**src/rtl/branch_pkg.sv**
```systemverilog
// Shared definitions for the multi-cycle RV32I branch comparator:
// funct3 encodings, FSM state type and funct3 decode helpers.
package branch_pkg;

  localparam logic [2:0] BR_BEQ  = 3'b000;
  localparam logic [2:0] BR_BNE  = 3'b001;
  localparam logic [2:0] BR_BLT  = 3'b100;
  localparam logic [2:0] BR_BGE  = 3'b101;
  localparam logic [2:0] BR_BLTU = 3'b110;
  localparam logic [2:0] BR_BGEU = 3'b111;

  typedef enum logic [1:0] {
    IDLE,
    CMP,
    DONE
  } br_state_t;

  function automatic logic is_signed_br(input logic [2:0] funct3);
    return (funct3 == BR_BLT) || (funct3 == BR_BGE);
  endfunction

  function automatic logic is_illegal_br(input logic [2:0] funct3);
    return funct3[2:1] == 2'b01;
  endfunction

  function automatic logic br_taken(input logic [2:0] funct3, input logic eq, input logic lt);
    case (funct3)
      BR_BEQ:           return eq;
      BR_BNE:           return !eq;
      BR_BLT, BR_BLTU:  return lt;
      BR_BGE, BR_BGEU:  return !lt;
      default:          return 1'b0;
    endcase
  endfunction

endpackage

```
**src/rtl/branch_chunk_cmp.sv**
```systemverilog
// Combinational unsigned compare of one CHUNK-bit operand slice.
module branch_chunk_cmp #(
  parameter int CHUNK = 8
) (
  input  logic [CHUNK-1:0] i_a,
  input  logic [CHUNK-1:0] i_b,
  output logic             o_lt,
  output logic             o_eq
);

  assign o_lt = (i_a < i_b);
  assign o_eq = (i_a == i_b);

endmodule

```
**src/rtl/branch_compare_seq.sv**
```systemverilog
// Multi-cycle branch comparator: scans operands MSB-first CHUNK bits per
// cycle and resolves all six conditional-branch funct3 modes.
module branch_compare_seq
  import branch_pkg::*;
#(
  parameter int WIDTH      = 32,
  parameter int CHUNK      = 8,
  parameter int EARLY_EXIT = 1
) (
  input  logic             i_clk,
  input  logic             i_rst_n,
  input  logic             i_valid,
  output logic             o_ready,
  input  logic [WIDTH-1:0] i_rs1Data,
  input  logic [WIDTH-1:0] i_rs2Data,
  input  logic [2:0]       i_brFunct,
  input  logic             i_flush,
  output logic             o_valid,
  input  logic             i_ready,
  output logic             o_brEqual,
  output logic             o_brLess,
  output logic             o_taken,
  output logic             o_illegal
);

  localparam int NCHUNK = WIDTH / CHUNK;
  localparam int IDXW   = (NCHUNK > 1) ? $clog2(NCHUNK) : 1;

  if (WIDTH % CHUNK != 0) begin : g_bad_chunk
    $error("branch_compare_seq: CHUNK must divide WIDTH");
  end

  br_state_t        state;
  logic [IDXW-1:0]  idx;
  logic [WIDTH-1:0] a_q, b_q;
  logic [2:0]       funct_q;
  logic             ill_q;
  logic             diff_seen, diff_lt;

  logic [WIDTH-1:0] sign_flip;
  logic [CHUNK-1:0] a_chunk, b_chunk;
  logic             chunk_lt, chunk_eq;
  logic             fin, fin_eq, fin_lt;

  // Flipping the sign bit of both operands maps signed order onto unsigned order.
  assign sign_flip = {is_signed_br(i_brFunct), {(WIDTH-1){1'b0}}};

  assign a_chunk = a_q[int'(idx)*CHUNK +: CHUNK];
  assign b_chunk = b_q[int'(idx)*CHUNK +: CHUNK];

  branch_chunk_cmp #(.CHUNK(CHUNK)) u_chunk_cmp (
    .i_a  (a_chunk),
    .i_b  (b_chunk),
    .o_lt (chunk_lt),
    .o_eq (chunk_eq)
  );

  always_comb begin
    fin    = 1'b0;
    fin_eq = 1'b0;
    fin_lt = 1'b0;
    if (ill_q) begin
      fin = 1'b1;
    end else if (EARLY_EXIT != 0 && !chunk_eq) begin
      fin    = 1'b1;
      fin_lt = chunk_lt;
    end else if (idx == '0) begin
      fin    = 1'b1;
      fin_eq = !diff_seen && chunk_eq;
      fin_lt = diff_seen ? diff_lt : chunk_lt;
    end
  end

  assign o_ready = (state == IDLE);

  always_ff @(posedge i_clk or negedge i_rst_n) begin
    if (!i_rst_n) begin
      state     <= IDLE;
      idx       <= '0;
      a_q       <= '0;
      b_q       <= '0;
      funct_q   <= '0;
      ill_q     <= 1'b0;
      diff_seen <= 1'b0;
      diff_lt   <= 1'b0;
      o_valid   <= 1'b0;
      o_brEqual <= 1'b0;
      o_brLess  <= 1'b0;
      o_taken   <= 1'b0;
      o_illegal <= 1'b0;
    end else if (i_flush) begin
      state     <= IDLE;
      idx       <= '0;
      o_valid   <= 1'b0;
      o_brEqual <= 1'b0;
      o_brLess  <= 1'b0;
      o_taken   <= 1'b0;
      o_illegal <= 1'b0;
    end else begin
      case (state)
        IDLE: begin
          if (i_valid) begin
            // Illegal funct3 spends one CMP cycle so its latency is 1 like the fastest compare.
            a_q       <= i_rs1Data ^ sign_flip;
            b_q       <= i_rs2Data ^ sign_flip;
            funct_q   <= i_brFunct;
            ill_q     <= is_illegal_br(i_brFunct);
            idx       <= IDXW'(NCHUNK - 1);
            diff_seen <= 1'b0;
            diff_lt   <= 1'b0;
            state     <= CMP;
          end
        end
        CMP: begin
          if (!diff_seen && !chunk_eq) begin
            diff_seen <= 1'b1;
            diff_lt   <= chunk_lt;
          end
          if (fin) begin
            state     <= DONE;
            o_valid   <= 1'b1;
            o_brEqual <= fin_eq;
            o_brLess  <= fin_lt;
            o_taken   <= !ill_q && br_taken(funct_q, fin_eq, fin_lt);
            o_illegal <= ill_q;
          end else begin
            idx <= idx - 1'b1;
          end
        end
        DONE: begin
          if (i_ready) begin
            state     <= IDLE;
            o_valid   <= 1'b0;
            o_brEqual <= 1'b0;
            o_brLess  <= 1'b0;
            o_taken   <= 1'b0;
            o_illegal <= 1'b0;
          end
        end
        default: state <= IDLE;
      endcase
    end
  end

endmodule

```
**config.mk**
```make
export PLATFORM = ihp-sg13g2
export DESIGN_NAME = branch_compare_seq
export DESIGN_NICKNAME = d
export VERILOG_FILES = /design/src/rtl/branch_pkg.sv /design/src/rtl/branch_chunk_cmp.sv /design/src/rtl/branch_compare_seq.sv
export SDC_FILE = /design/constraint.sdc
export NUM_CORES = 1
export LEC_CHECK = 0
export BUFFER_PORTS_ARGS = -buffer_cell sg13g2_buf_2
export CAP_MARGIN = 20
export CORE_MARGIN = 20
export CORE_UTILIZATION = 60
export CTS_CLUSTER_SIZE = 6
export DETAILED_ROUTE_END_ITERATION = 7
export HOLD_SLACK_MARGIN = 0.1
export PLACE_DENSITY_LB_ADDON = 0.12
export SYNTH_ARGS = -nofsm -noshare
export SYNTH_HDL_FRONTEND = slang
export SYNTH_HIERARCHICAL = 1
export SYNTH_SLANG_ARGS = --single-unit
```
**constraint.sdc**
```tcl
create_clock -name i_clk -period 3.89 [get_ports i_clk]
set_input_delay 0 -clock i_clk [delete_from_list [all_inputs] [get_ports i_clk]]
set_output_delay 0 -clock i_clk [all_outputs]
set_load 0.1 [all_outputs]
```
==> results_dict.tcl, run 1 <==
set metrics [dict create \
    startpoint_type "flop" \
    place_ws_ns 1.502 \
    post-dp-hpwl_mm 9.454 \
    cts_root_buf "buf_4" \
    synth_common_cells "dfrbpq_1 (79), mux2_1 (67), mux4_1 (16), nand2_1 (14), o21ai_1 (12)" \
    drive_above_1_share_pct 22.56 \
    grt_max_degree 17 \
    fin_ws_ns 1.428 \
    cap_viol_max_count 0 \
    synth.top_cell.area_share_pct 56.30 \
    wl_per_cell_um 29.06 \
    die_w_um 147.0 \
    reg2reg_slack_ns 1.43 \
    ys_seq_area_share_pct 56.30 \
    nNetsFinal 534 \
    clk_pin_slew_ns 0.03 \
    hold_viol_final 0 \
    cts_resized 0 \
    critPathKind "flop to flop" \
    viasPerCell 6.080 \
    irDropWorstVdd_mv 3.370 \
    worstMarginPinSlew_ns 0.4022 \
    antenna_found_initial 0 \
    drv_slew 0 \
    fillers 324 \
    yosysMostFrequentCell "dfrbpq_1" \
    placed_area_sq_um 7599 \
    fmax_mhz 406.2 \
    routed_wl_mm 13.40 \
    status "finished, violations left" \
    dr_total_vias 2803 \
    cp.arrival_ns 2.68 \
    startpoint "idx[0]" \
    critPathMaxFanout 8 \
    synth_area_per_cell_sq_um 24.82 \
    ioPinCount 78 \
    netlist_instances 277 \
    timing.final.crit_period_ns 2.462 \
    io_buffers 77 \
    ys_top_cells_by_area "dfrbpq_1 (56%), mux2_1 (18%), mux4_1 (8.9%)" \
    start_util_pct 63.21 \
    tritoncts.num_buffers 17 \
    grt-ovfl-total 0 \
    max-slew-margin-rel_pct 83.96 \
    postLayoutCellArea_sq_um 9188 \
    diodes 0 \
    dr.pass1.iters 4 \
    clock_skew_ns 0.006005 \
    grt_first_pass_wirelength_mm 20.97 \
    cts_sinks 79 \
    drc 0 \
    htree_levels 4 \
    grt_usage_pct 8.824 \
    worstReg2RegEnd "state[1]" \
    yosysWarnings 4 \
    die_h_um 147.0 \
    drv_fanout 1 \
    synth_cell_types 33 \
    core_sq_um 10880 \
    syn-cell-area_sq_um 6875 \
    finalSetupViolations 0 \
    final_util_pct 84.48 \
    syn_nets 349 \
    r2r-start "idx[0]" \
    clkLatencyLatePin_ns 0.33 \
    die-area_sq_um 21620 \
    syn_to_final_growth_pct 33.65 \
    grt_pass1_vias 3049 \
    fin_tns_setup_ns 0 \
    ys.flop_type "dfrbpq_1" \
    worst_setup_path_endpoint "state[1]" \
    critPathRequiredTime_ns 4.10 \
    nWellTaps 0 \
    clockBufferDepth 2 \
    hold_path.class "primary input to flop" \
    synth-seq-cells 79 \
    synth_top_cell_by_area "dfrbpq_1" \
    r2r_cells 11 \
    fin_crit_sh_pct 63.29 \
    cts_tree "done" \
    rsz0062_at_grt "no" \
    num_rows 27 \
    route.antenna.remaining_nets 0 \
    crit_path_end_kind "flop" \
    leakagePower_nw 202.1 \
    p_per_area_nw_per_um2 250.0 \
    place_congestion 0.5287 \
    drtIter0Drc 188 \
    violations "max-fanout violations" \
]
-- report_power, final --
group	switching [mW]	internal, mW	total, mW
combinational	0.177	0.250	0.427
sequential	0.0669	1.29	1.36
clock	0.200	0.310	0.510
total	0.444	1.85	2.30
-- through the flow --
step	hold slack (ns)	cells	power (mW)
6_report	0.1872	461	2.297
5_1_grt	0.1714	461	2.378
4_1_cts	0.1830	461	2.301
3_5_place_dp	0.1593	370	1.745
3_3_place_gp	0.1668	370	1.735
2_1_floorplan	0.05575	277	1.638
-- cell families (layout without fill, tap and decap cells) --
group	after synthesis	in the layout	share of synthesized area (%)
compound gates	27	27	4.300
xor+xnor	4	4	0.8446
buf+inv	25	209	3.827
flops	79	79	56.30
mux	83	83	26.55
simple gates	59	59	8.182
-- critical path: stages (launching register included) --
cell	delay (ns)
dfrbpq_1	0.24
buf_1	0.36
mux4_1	0.37
xor2_1	0.13
nor4_2	0.16
and2_1	0.13
and4_1	0.20
nor2b_2	0.16
a21oi_2	0.08
a22oi_1	0.09
nor2_1	0.04
dlygate4sd3_1	0.37
-- how the worst min path moves through the flow --
| stage | from | end | slack [ns] | depth (start not counted) |
|---|---|---|---|---|
| 3_3_place_gp | i_flush | state[1] | 0.17 | 2 |
| 6_report | i_flush | idx[1] | 0.19 | 3 |
| 2_1_floorplan | i_flush | idx[0] | 0.06 | 1 |
| 3_5_place_dp | i_flush | idx[1] | 0.16 | 2 |
| 5_1_grt | i_flush | idx[1] | 0.17 | 3 |
| 4_1_cts | i_flush | idx[1] | 0.18 | 3 |
-- sequential cells by signal (all words and copies together), names as in the netlist, 2 cells and up --
register,cells
funct_q,3
state,2
idx,2
a_q,32
b_q,32
-- cell type report --
type / count / area [sq um] / share of cell area (%)
inverters: 12 / 78.02 / 0.8491
clock inverters: 1 / 5.443 / 0.05924
repair buffers: 179 / 2101 / 22.87
multi-input cells: 173 / 2742 / 29.84
clock buffers: 17 / 391.9 / 4.265
flip-flops and latches: 79 / 3870 / 42.12
-- cells in the final DEF (no fill, tap or decap) --
| cell | count |
|---|---|
| nor4_1 | 1 |
| dfrbpq_1 | 79 |
| buf_1 | 29 |
| nor2_1 | 5 |
| a21oi_1 | 3 |
| or2_1 | 2 |
| or2_2 | 1 |
| nor4_2 | 2 |
| a21o_1 | 2 |
| nand2_1 | 14 |
| nor2b_1 | 7 |
| xnor2_1 | 3 |
| nand4_1 | 3 |
| buf_2 | 77 |
| mux4_1 | 16 |
| nor2_2 | 3 |
| dlygate4sd3_1 | 73 |
| a22oi_1 | 3 |
| nor2b_2 | 2 |
| a221oi_1 | 6 |
| nor3_1 | 4 |
| nand2b_1 | 7 |
| buf_8 | 16 |
| inv_1 | 12 |
| o21ai_1 | 12 |
| inv_8 | 1 |
| and4_1 | 2 |
| a21oi_2 | 1 |
| xor2_1 | 1 |
| and2_1 | 3 |
| nand3b_1 | 1 |
| buf_4 | 1 |
| nand3_1 | 2 |
| mux2_1 | 67 |
-- metal layers --
layer   track usage (%)  vias to the layer above  wire length [um]
Metal5                0                        -                 0
Metal3            12.69                       54              5650
Metal4                0                        0               244
Metal2            24.01                     1286              7501
Metal1                -                     1463                 -
-- repair_timing --
item | in CTS | in global routing
setup buffers | 0 | 0
hold buffers | 73 | 0
setup endpoints to repair | 0 | 0
hold endpoints to repair | 86 | 0
(Power assumes the default switching activity.)
==> run 2: changes to the inputs <==
--- a/config.mk
+++ b/config.mk
@@ -8,7 +8,7 @@
 export BUFFER_PORTS_ARGS = -buffer_cell sg13g2_buf_2
 export CAP_MARGIN = 20
 export CORE_MARGIN = 20
-export CORE_UTILIZATION = 60
+export CORE_UTILIZATION = 50
 export CTS_CLUSTER_SIZE = 6
 export DETAILED_ROUTE_END_ITERATION = 7
 export HOLD_SLACK_MARGIN = 0.1
==> constraint.sdc (replaced) <==
create_clock -name i_clk -period 2.21 [get_ports i_clk]
set_input_delay 0 -clock i_clk [delete_from_list [all_inputs] [get_ports i_clk]]
set_output_delay 0 -clock i_clk [all_outputs]
set_load 0.1 [all_outputs]
==> results_dict.tcl, run 2 (synthesis gave the netlist of run 1 again) <==
set metrics [dict create \
    status "finished, violations left" \
    violations "max-fanout violations" \
    htree_levels 4 \
    drtIter0Drc 95 \
    wl_metal2_mm 6.864 \
    stdcell_count 466 \
    io_buffers 77 \
    drv_fanout 1 \
    grt_max_degree 17 \
    p_clk_share_pct 22.3 \
    critPathRequiredTime_ns 2.42 \
    place_congestion 0.5216 \
    finalSetupViolations 0 \
    drc 0 \
    fin_crit_sh_pct 94.98 \
    final_common_cell "buf_2" \
    routed_wl_mm 12.23 \
    drive_above_1_share_pct 24.03 \
    path_cells "buf_8 > mux4_1 > xor2_1 > nor4_2 > and2_1 > and4_1 > nor2b_2 > a21oi_2 > a22oi_1 > nor2_1 > dlygate4sd3_1" \
    p_int_mw 3.274 \
    leakagePower_nw 334.6 \
    grt_pass1_vias 2950 \
    clk_pin_slew_ns 0.03 \
    diodes 0 \
    fillers 553 \
    max-slew-margin-rel_pct 90.33 \
    p_sw_mw 0.7722 \
    dp_cells 372 \
    die_h_um 157.3 \
    antenna_found_initial 0 \
    fin_ws_ns 0.1109 \
    post-dp-hpwl_mm 9.498 \
    critPathMaxFanout 8 \
    crit_path_end_kind "flop" \
    worstMarginPinSlew_ns 0.2425 \
    hold_viol_final 0 \
    cts_sinks 79 \
    clkLatencyLatePin_ns 0.34 \
    cap_viol_max_count 0 \
    die_w_um 157.3 \
    dr_total_vias 2671 \
    cts_tree "done" \
    nNetsFinal 539 \
    cp.arrival_ns 2.31 \
    tritoncts.num_buffers 17 \
    startpoint_type "flop" \
    grt_first_pass_wirelength_mm 19.08 \
    start_util_pct 51.98 \
    dr.pass1.iters 4 \
    comb_power_share_pct 18.6 \
    route.antenna.remaining_nets 0 \
    rsz0062_at_grt "no" \
    seqPwrFrac_pct 59.1 \
    slowest_delay_ns 0.37 \
    critPathKind "flop to flop" \
    cts_root_buf "buf_4" \
    fmax_mhz 476.4 \
    nWellTaps 0 \
    viasPerCell 5.732 \
    p_sw_share_pct 19.08 \
    place_ws_ns 0.1084 \
    core_sq_um 13230 \
    layout_common_cells "buf_2 (82), dfrbpq_1 (79), dlygate4sd3_1 (73)" \
    num_rows 30 \
    top_regs "a_q x32, b_q x32, funct_q x3" \
    syn_to_final_growth_pct 35.02 \
    clockBufferDepth 2 \
    p_per_area_nw_per_um2 435.9 \
    fin_tns_setup_ns 0 \
    clock_skew_ns 0.01103 \
    wl_metal3_mm 5.286 \
    cp_slowest_cell "dlygate4sd3_1" \
    ioPinCount 78 \
    drv_slew 0 \
    timing.final.crit_period_ns 2.099 \
    hold_path.class "primary input to flop" \
    wl_per_cell_um 26.24 \
    metal4_length_um 78 \
    grt-ovfl-total 0 \
    die-area_sq_um 24730 \
    grt_usage_pct 6.945 \
    irDropWorstVdd_mv 9.672 \
]
-- run 2: changes by cell type in the layout (fill, tap and decap cells not counted), sizes merged --
cell  before  now
buf      123  128
-- run 2: power groups by stage --
| stage | clock (mW) | combinational (mW) | sequential, mW |
|---|---|---|---|
| after CTS | 0.923 | 0.744 | 2.40 |
| final | 0.902 | 0.753 | 2.39 |
| after floorplan | 0 | 0.490 | 2.39 |
| after global placement | 0 | 0.654 | 2.42 |
| after detailed placement | 0 | 0.667 | 2.41 |
| after global routing | 0.967 | 0.810 | 2.42 |
-- run 2: through the flow --
step	hold WS (ns)	area, sq um	power, mW	util (%)
final	0.2177	9282	4.046	70.18
after global routing	0.1875	9282	4.196	70.18
after CTS	0.1894	9233	4.065	69.81
after detailed placement	0.1667	7644	3.080	57.79
after global placement	0.1664	7644	3.073	57.79
after floorplan	0.05575	6875	2.884	-
-- run 2: path summary, 6_finish.rpt --
kind                                     from        to  slack [ns]  cells after the start
worst max-delay path                   idx[0]  state[1]        0.11                     11
worst min-delay path            i_rs2Data[22]   b_q[22]        0.22                      3
worst max register to register         idx[0]  state[1]        0.11                     11
worst min register to register        diff_lt   diff_lt        0.29                      2
max in group asynchronous             i_rst_n   b_q[21]        1.27                      5
min in group asynchronous             i_rst_n   a_q[26]        0.27                      2
-- run 2: cell type report --
cell class	instances	area, sq um	area share (%)
sequential	79	3870	41.69
multi-input combinational	173	2742	29.53
timing repair buffer	184	2195	23.65
clock buffer	17	391.9	4.222
inverter	12	78.02	0.8405
clock inverter	1	5.443	0.05864
-- run 2: layer usage --
metal | vias to the layer above | global-route usage, % | share of wire, %
Metal5 | - | 0 | 0
Metal4 | 0 | 0 | 0.64
Metal1 | 1476 | - | -
Metal3 | 22 | 10.97 | 43
Metal2 | 1173 | 17.58 | 56
-- run 2: worst max-delay path: cells and delay by family, from the launching register on --
family | cells | cell delay (ns)
AO/OA/AOI/OAI | 2 | 0.17
XOR/XNOR | 1 | 0.12
multiplexers | 1 | 0.25
AND/OR/NAND/NOR | 5 | 0.71
buffers and inverters | 2 | 0.49
flip-flops | 1 | 0.22
-- run 2: timing repair --
item | in CTS | in global routing
setup endpoints to repair | 0 | 7
endpoints found under the hold margin | 94 | 0
hold buffers | 73 | 0
resized for setup | 0 | 4
setup buffers | 0 | 3
==> run 3: changes to the inputs <==
--- a/config.mk
+++ b/config.mk
@@ -8,7 +8,7 @@
 export BUFFER_PORTS_ARGS = -buffer_cell sg13g2_buf_2
 export CAP_MARGIN = 20
 export CORE_MARGIN = 20
-export CORE_UTILIZATION = 50
+export CORE_UTILIZATION = 46
 export CTS_CLUSTER_SIZE = 6
 export DETAILED_ROUTE_END_ITERATION = 7
 export HOLD_SLACK_MARGIN = 0.1
==> results_dict.tcl, run 3 (synthesis gave the netlist of run 1 again) <==
set metrics [dict create \
    status "finished, violations left" \
    violations "max-fanout violations" \
    clockBufferDepth 2 \
    worstMarginPinSlew_ns 0.3313 \
    p_per_area_nw_per_um2 435.8 \
    seq_area_sq_um 3872 \
    fin_ws_ns 0.1020 \
    clkLatencyLatePin_ns 0.33 \
    antenna_found_initial 0 \
    cp.arrival_ns 2.30 \
    route.antenna.remaining_nets 0 \
    multiInputGateArea_sq_um 2742 \
    start_util_pct 48.12 \
    cts_sinks 79 \
    max-slew-margin-rel_pct 86.79 \
    hold_path.class "primary input to flop" \
    nNetsFinal 541 \
    viasPerCell 5.788 \
    wl_per_cell_um 27.63 \
    drtIter0Drc 113 \
    diodes 0 \
    core_sq_um 14290 \
    htree_levels 4 \
    clk_pin_slew_ns 0.03 \
    place_ws_ns -0.002548 \
    cts_root_buf "buf_4" \
    crit_path_end_kind "flop" \
    die_h_um 162.3 \
    critPathRequiredTime_ns 2.40 \
    fmax_mhz 474.4 \
    finalSetupViolations 0 \
    fillers 651 \
    die_w_um 162.3 \
    dr.pass1.iters 4 \
    critPathMaxFanout 7 \
    top_regs "a_q x32, b_q x32, funct_q x3" \
    num_rows 31 \
    startpoint_type "flop" \
    leakagePower_nw 397.9 \
    critPathKind "flop to flop" \
    power_mw 4.036 \
    fin_crit_sh_pct 95.38 \
    io_buffers 77 \
    grt_pass1_vias 3037 \
    place_congestion 0.5218 \
    final_common_cell "buf_2" \
    grt-ovfl-total 0 \
    grt_usage_pct 6.958 \
    irDropWorstVdd_mv 5.188 \
    ioPinCount 78 \
    tritoncts.num_buffers 17 \
    grt_max_degree 17 \
    nWellTaps 0 \
    routed_wl_mm 12.93 \
    dr_total_vias 2709 \
    post-dp-hpwl_mm 9.512 \
    drive_above_1_share_pct 23.50 \
    drc 0 \
    cts_tree "done" \
    syn_to_final_growth_pct 34.71 \
    die-area_sq_um 26330 \
    grt_first_pass_wirelength_mm 20.15 \
    hold_viol_final 0 \
    drv_fanout 1 \
    drv_slew 0 \
    clock_skew_ns 0.004416 \
    timing.final.crit_period_ns 2.108 \
    cap_viol_max_count 0 \
    layout_common_cells "buf_2 (80), dfrbpq_1 (78), dlygate4sd3_1 (72)" \
]
[run 3: cell types whose count changed in the layout (fill, tap and decap cells not counted)]
cell	change
buf_1	+6
buf_2	-2
buf_4	+1
buf_8	-2
dfrbpq_1	-1
dfrbpq_2	+1
dlygate4sd3_1	-1
[run 3: final cells by class]
class / instances / share of cell area, %
timing repair buffer: 186 / 23.45
clock buffer: 17 / 4.232
multi-input combinational: 173 / 29.60
inverter: 12 / 0.8425
clock inverter: 1 / 0.05878
sequential: 79 / 41.81
[run 3: worst paths after layout]
kind / startpoint / end / slack (ns) / depth (start not counted)
setup / recovery: idx[0] / idx[1] / 0.10 / 12
max in group asynchronous: i_rst_n / state[1] / 1.38 / 4
setup reg to reg: idx[0] / idx[1] / 0.10 / 12
hold / removal: i_flush / state[1] / 0.19 / 3
hold reg to reg: a_q[31] / a_q[31] / 0.29 / 2
min in group asynchronous: i_rst_n / a_q[6] / 0.27 / 2
[run 3: stage by stage]
| step | utilization [%] | hold slack, ns | std cells | area [sq um] | TNS, ns |
|---|---|---|---|---|---|
| after global placement | 53.58 | 0.1665 | 375 | 7655 | 0 |
| after CTS | 64.66 | 0.1787 | 466 | 9237 | 0 |
| final | 64.82 | 0.1941 | 468 | 9261 | 0 |
| after global routing | 64.82 | 0.1651 | 468 | 9261 | -0.002050 |
| after detailed placement | 53.58 | 0.1632 | 375 | 7655 | -0.002548 |
| after floorplan | - | 0.05575 | 277 | 6875 | 0 |
[run 3: power by group]
group | total [mW] | internal, mW | switching, mW
clock | 0.900 | 0.546 | 0.354
combinational | 0.751 | 0.445 | 0.306
sequential | 2.38 | 2.28 | 0.109
[run 3: metal layers]
layer | vias to the layer above | GRT usage (%) | routed length [um]
Metal5 | - | 0 | 0
Metal2 | 1191 | 17.84 | 7069
Metal3 | 47 | 10.79 | 5590
Metal4 | 0 | 0.06981 | 272
Metal1 | 1471 | - | -
[run 3: what timing repair did]
| item | CTS | global route |
|---|---|---|
| endpoints found under the hold margin | 83 | 0 |
| setup buffers | 1 | 2 |
| pin swaps | 1 | 2 |
| hold buffers | 72 | 0 |
| endpoints found under the setup margin | 4 | 7 |
| cloned | 0 | 0 |
| gates resized for setup | 0 | 3 |
[run 3: critical path: stages, from the launching register on]
cell and delay, ns:
dfrbpq_1 0.27, buf_2 0.17, mux4_1 0.24, inv_1 0.05, o21ai_1 0.10, nor3_1 0.11, and4_1 0.18, and4_1 0.21
nand2b_1 0.11, nor2_2 0.16, a21oi_1 0.13, or2_1 0.13, a221oi_1 0.12
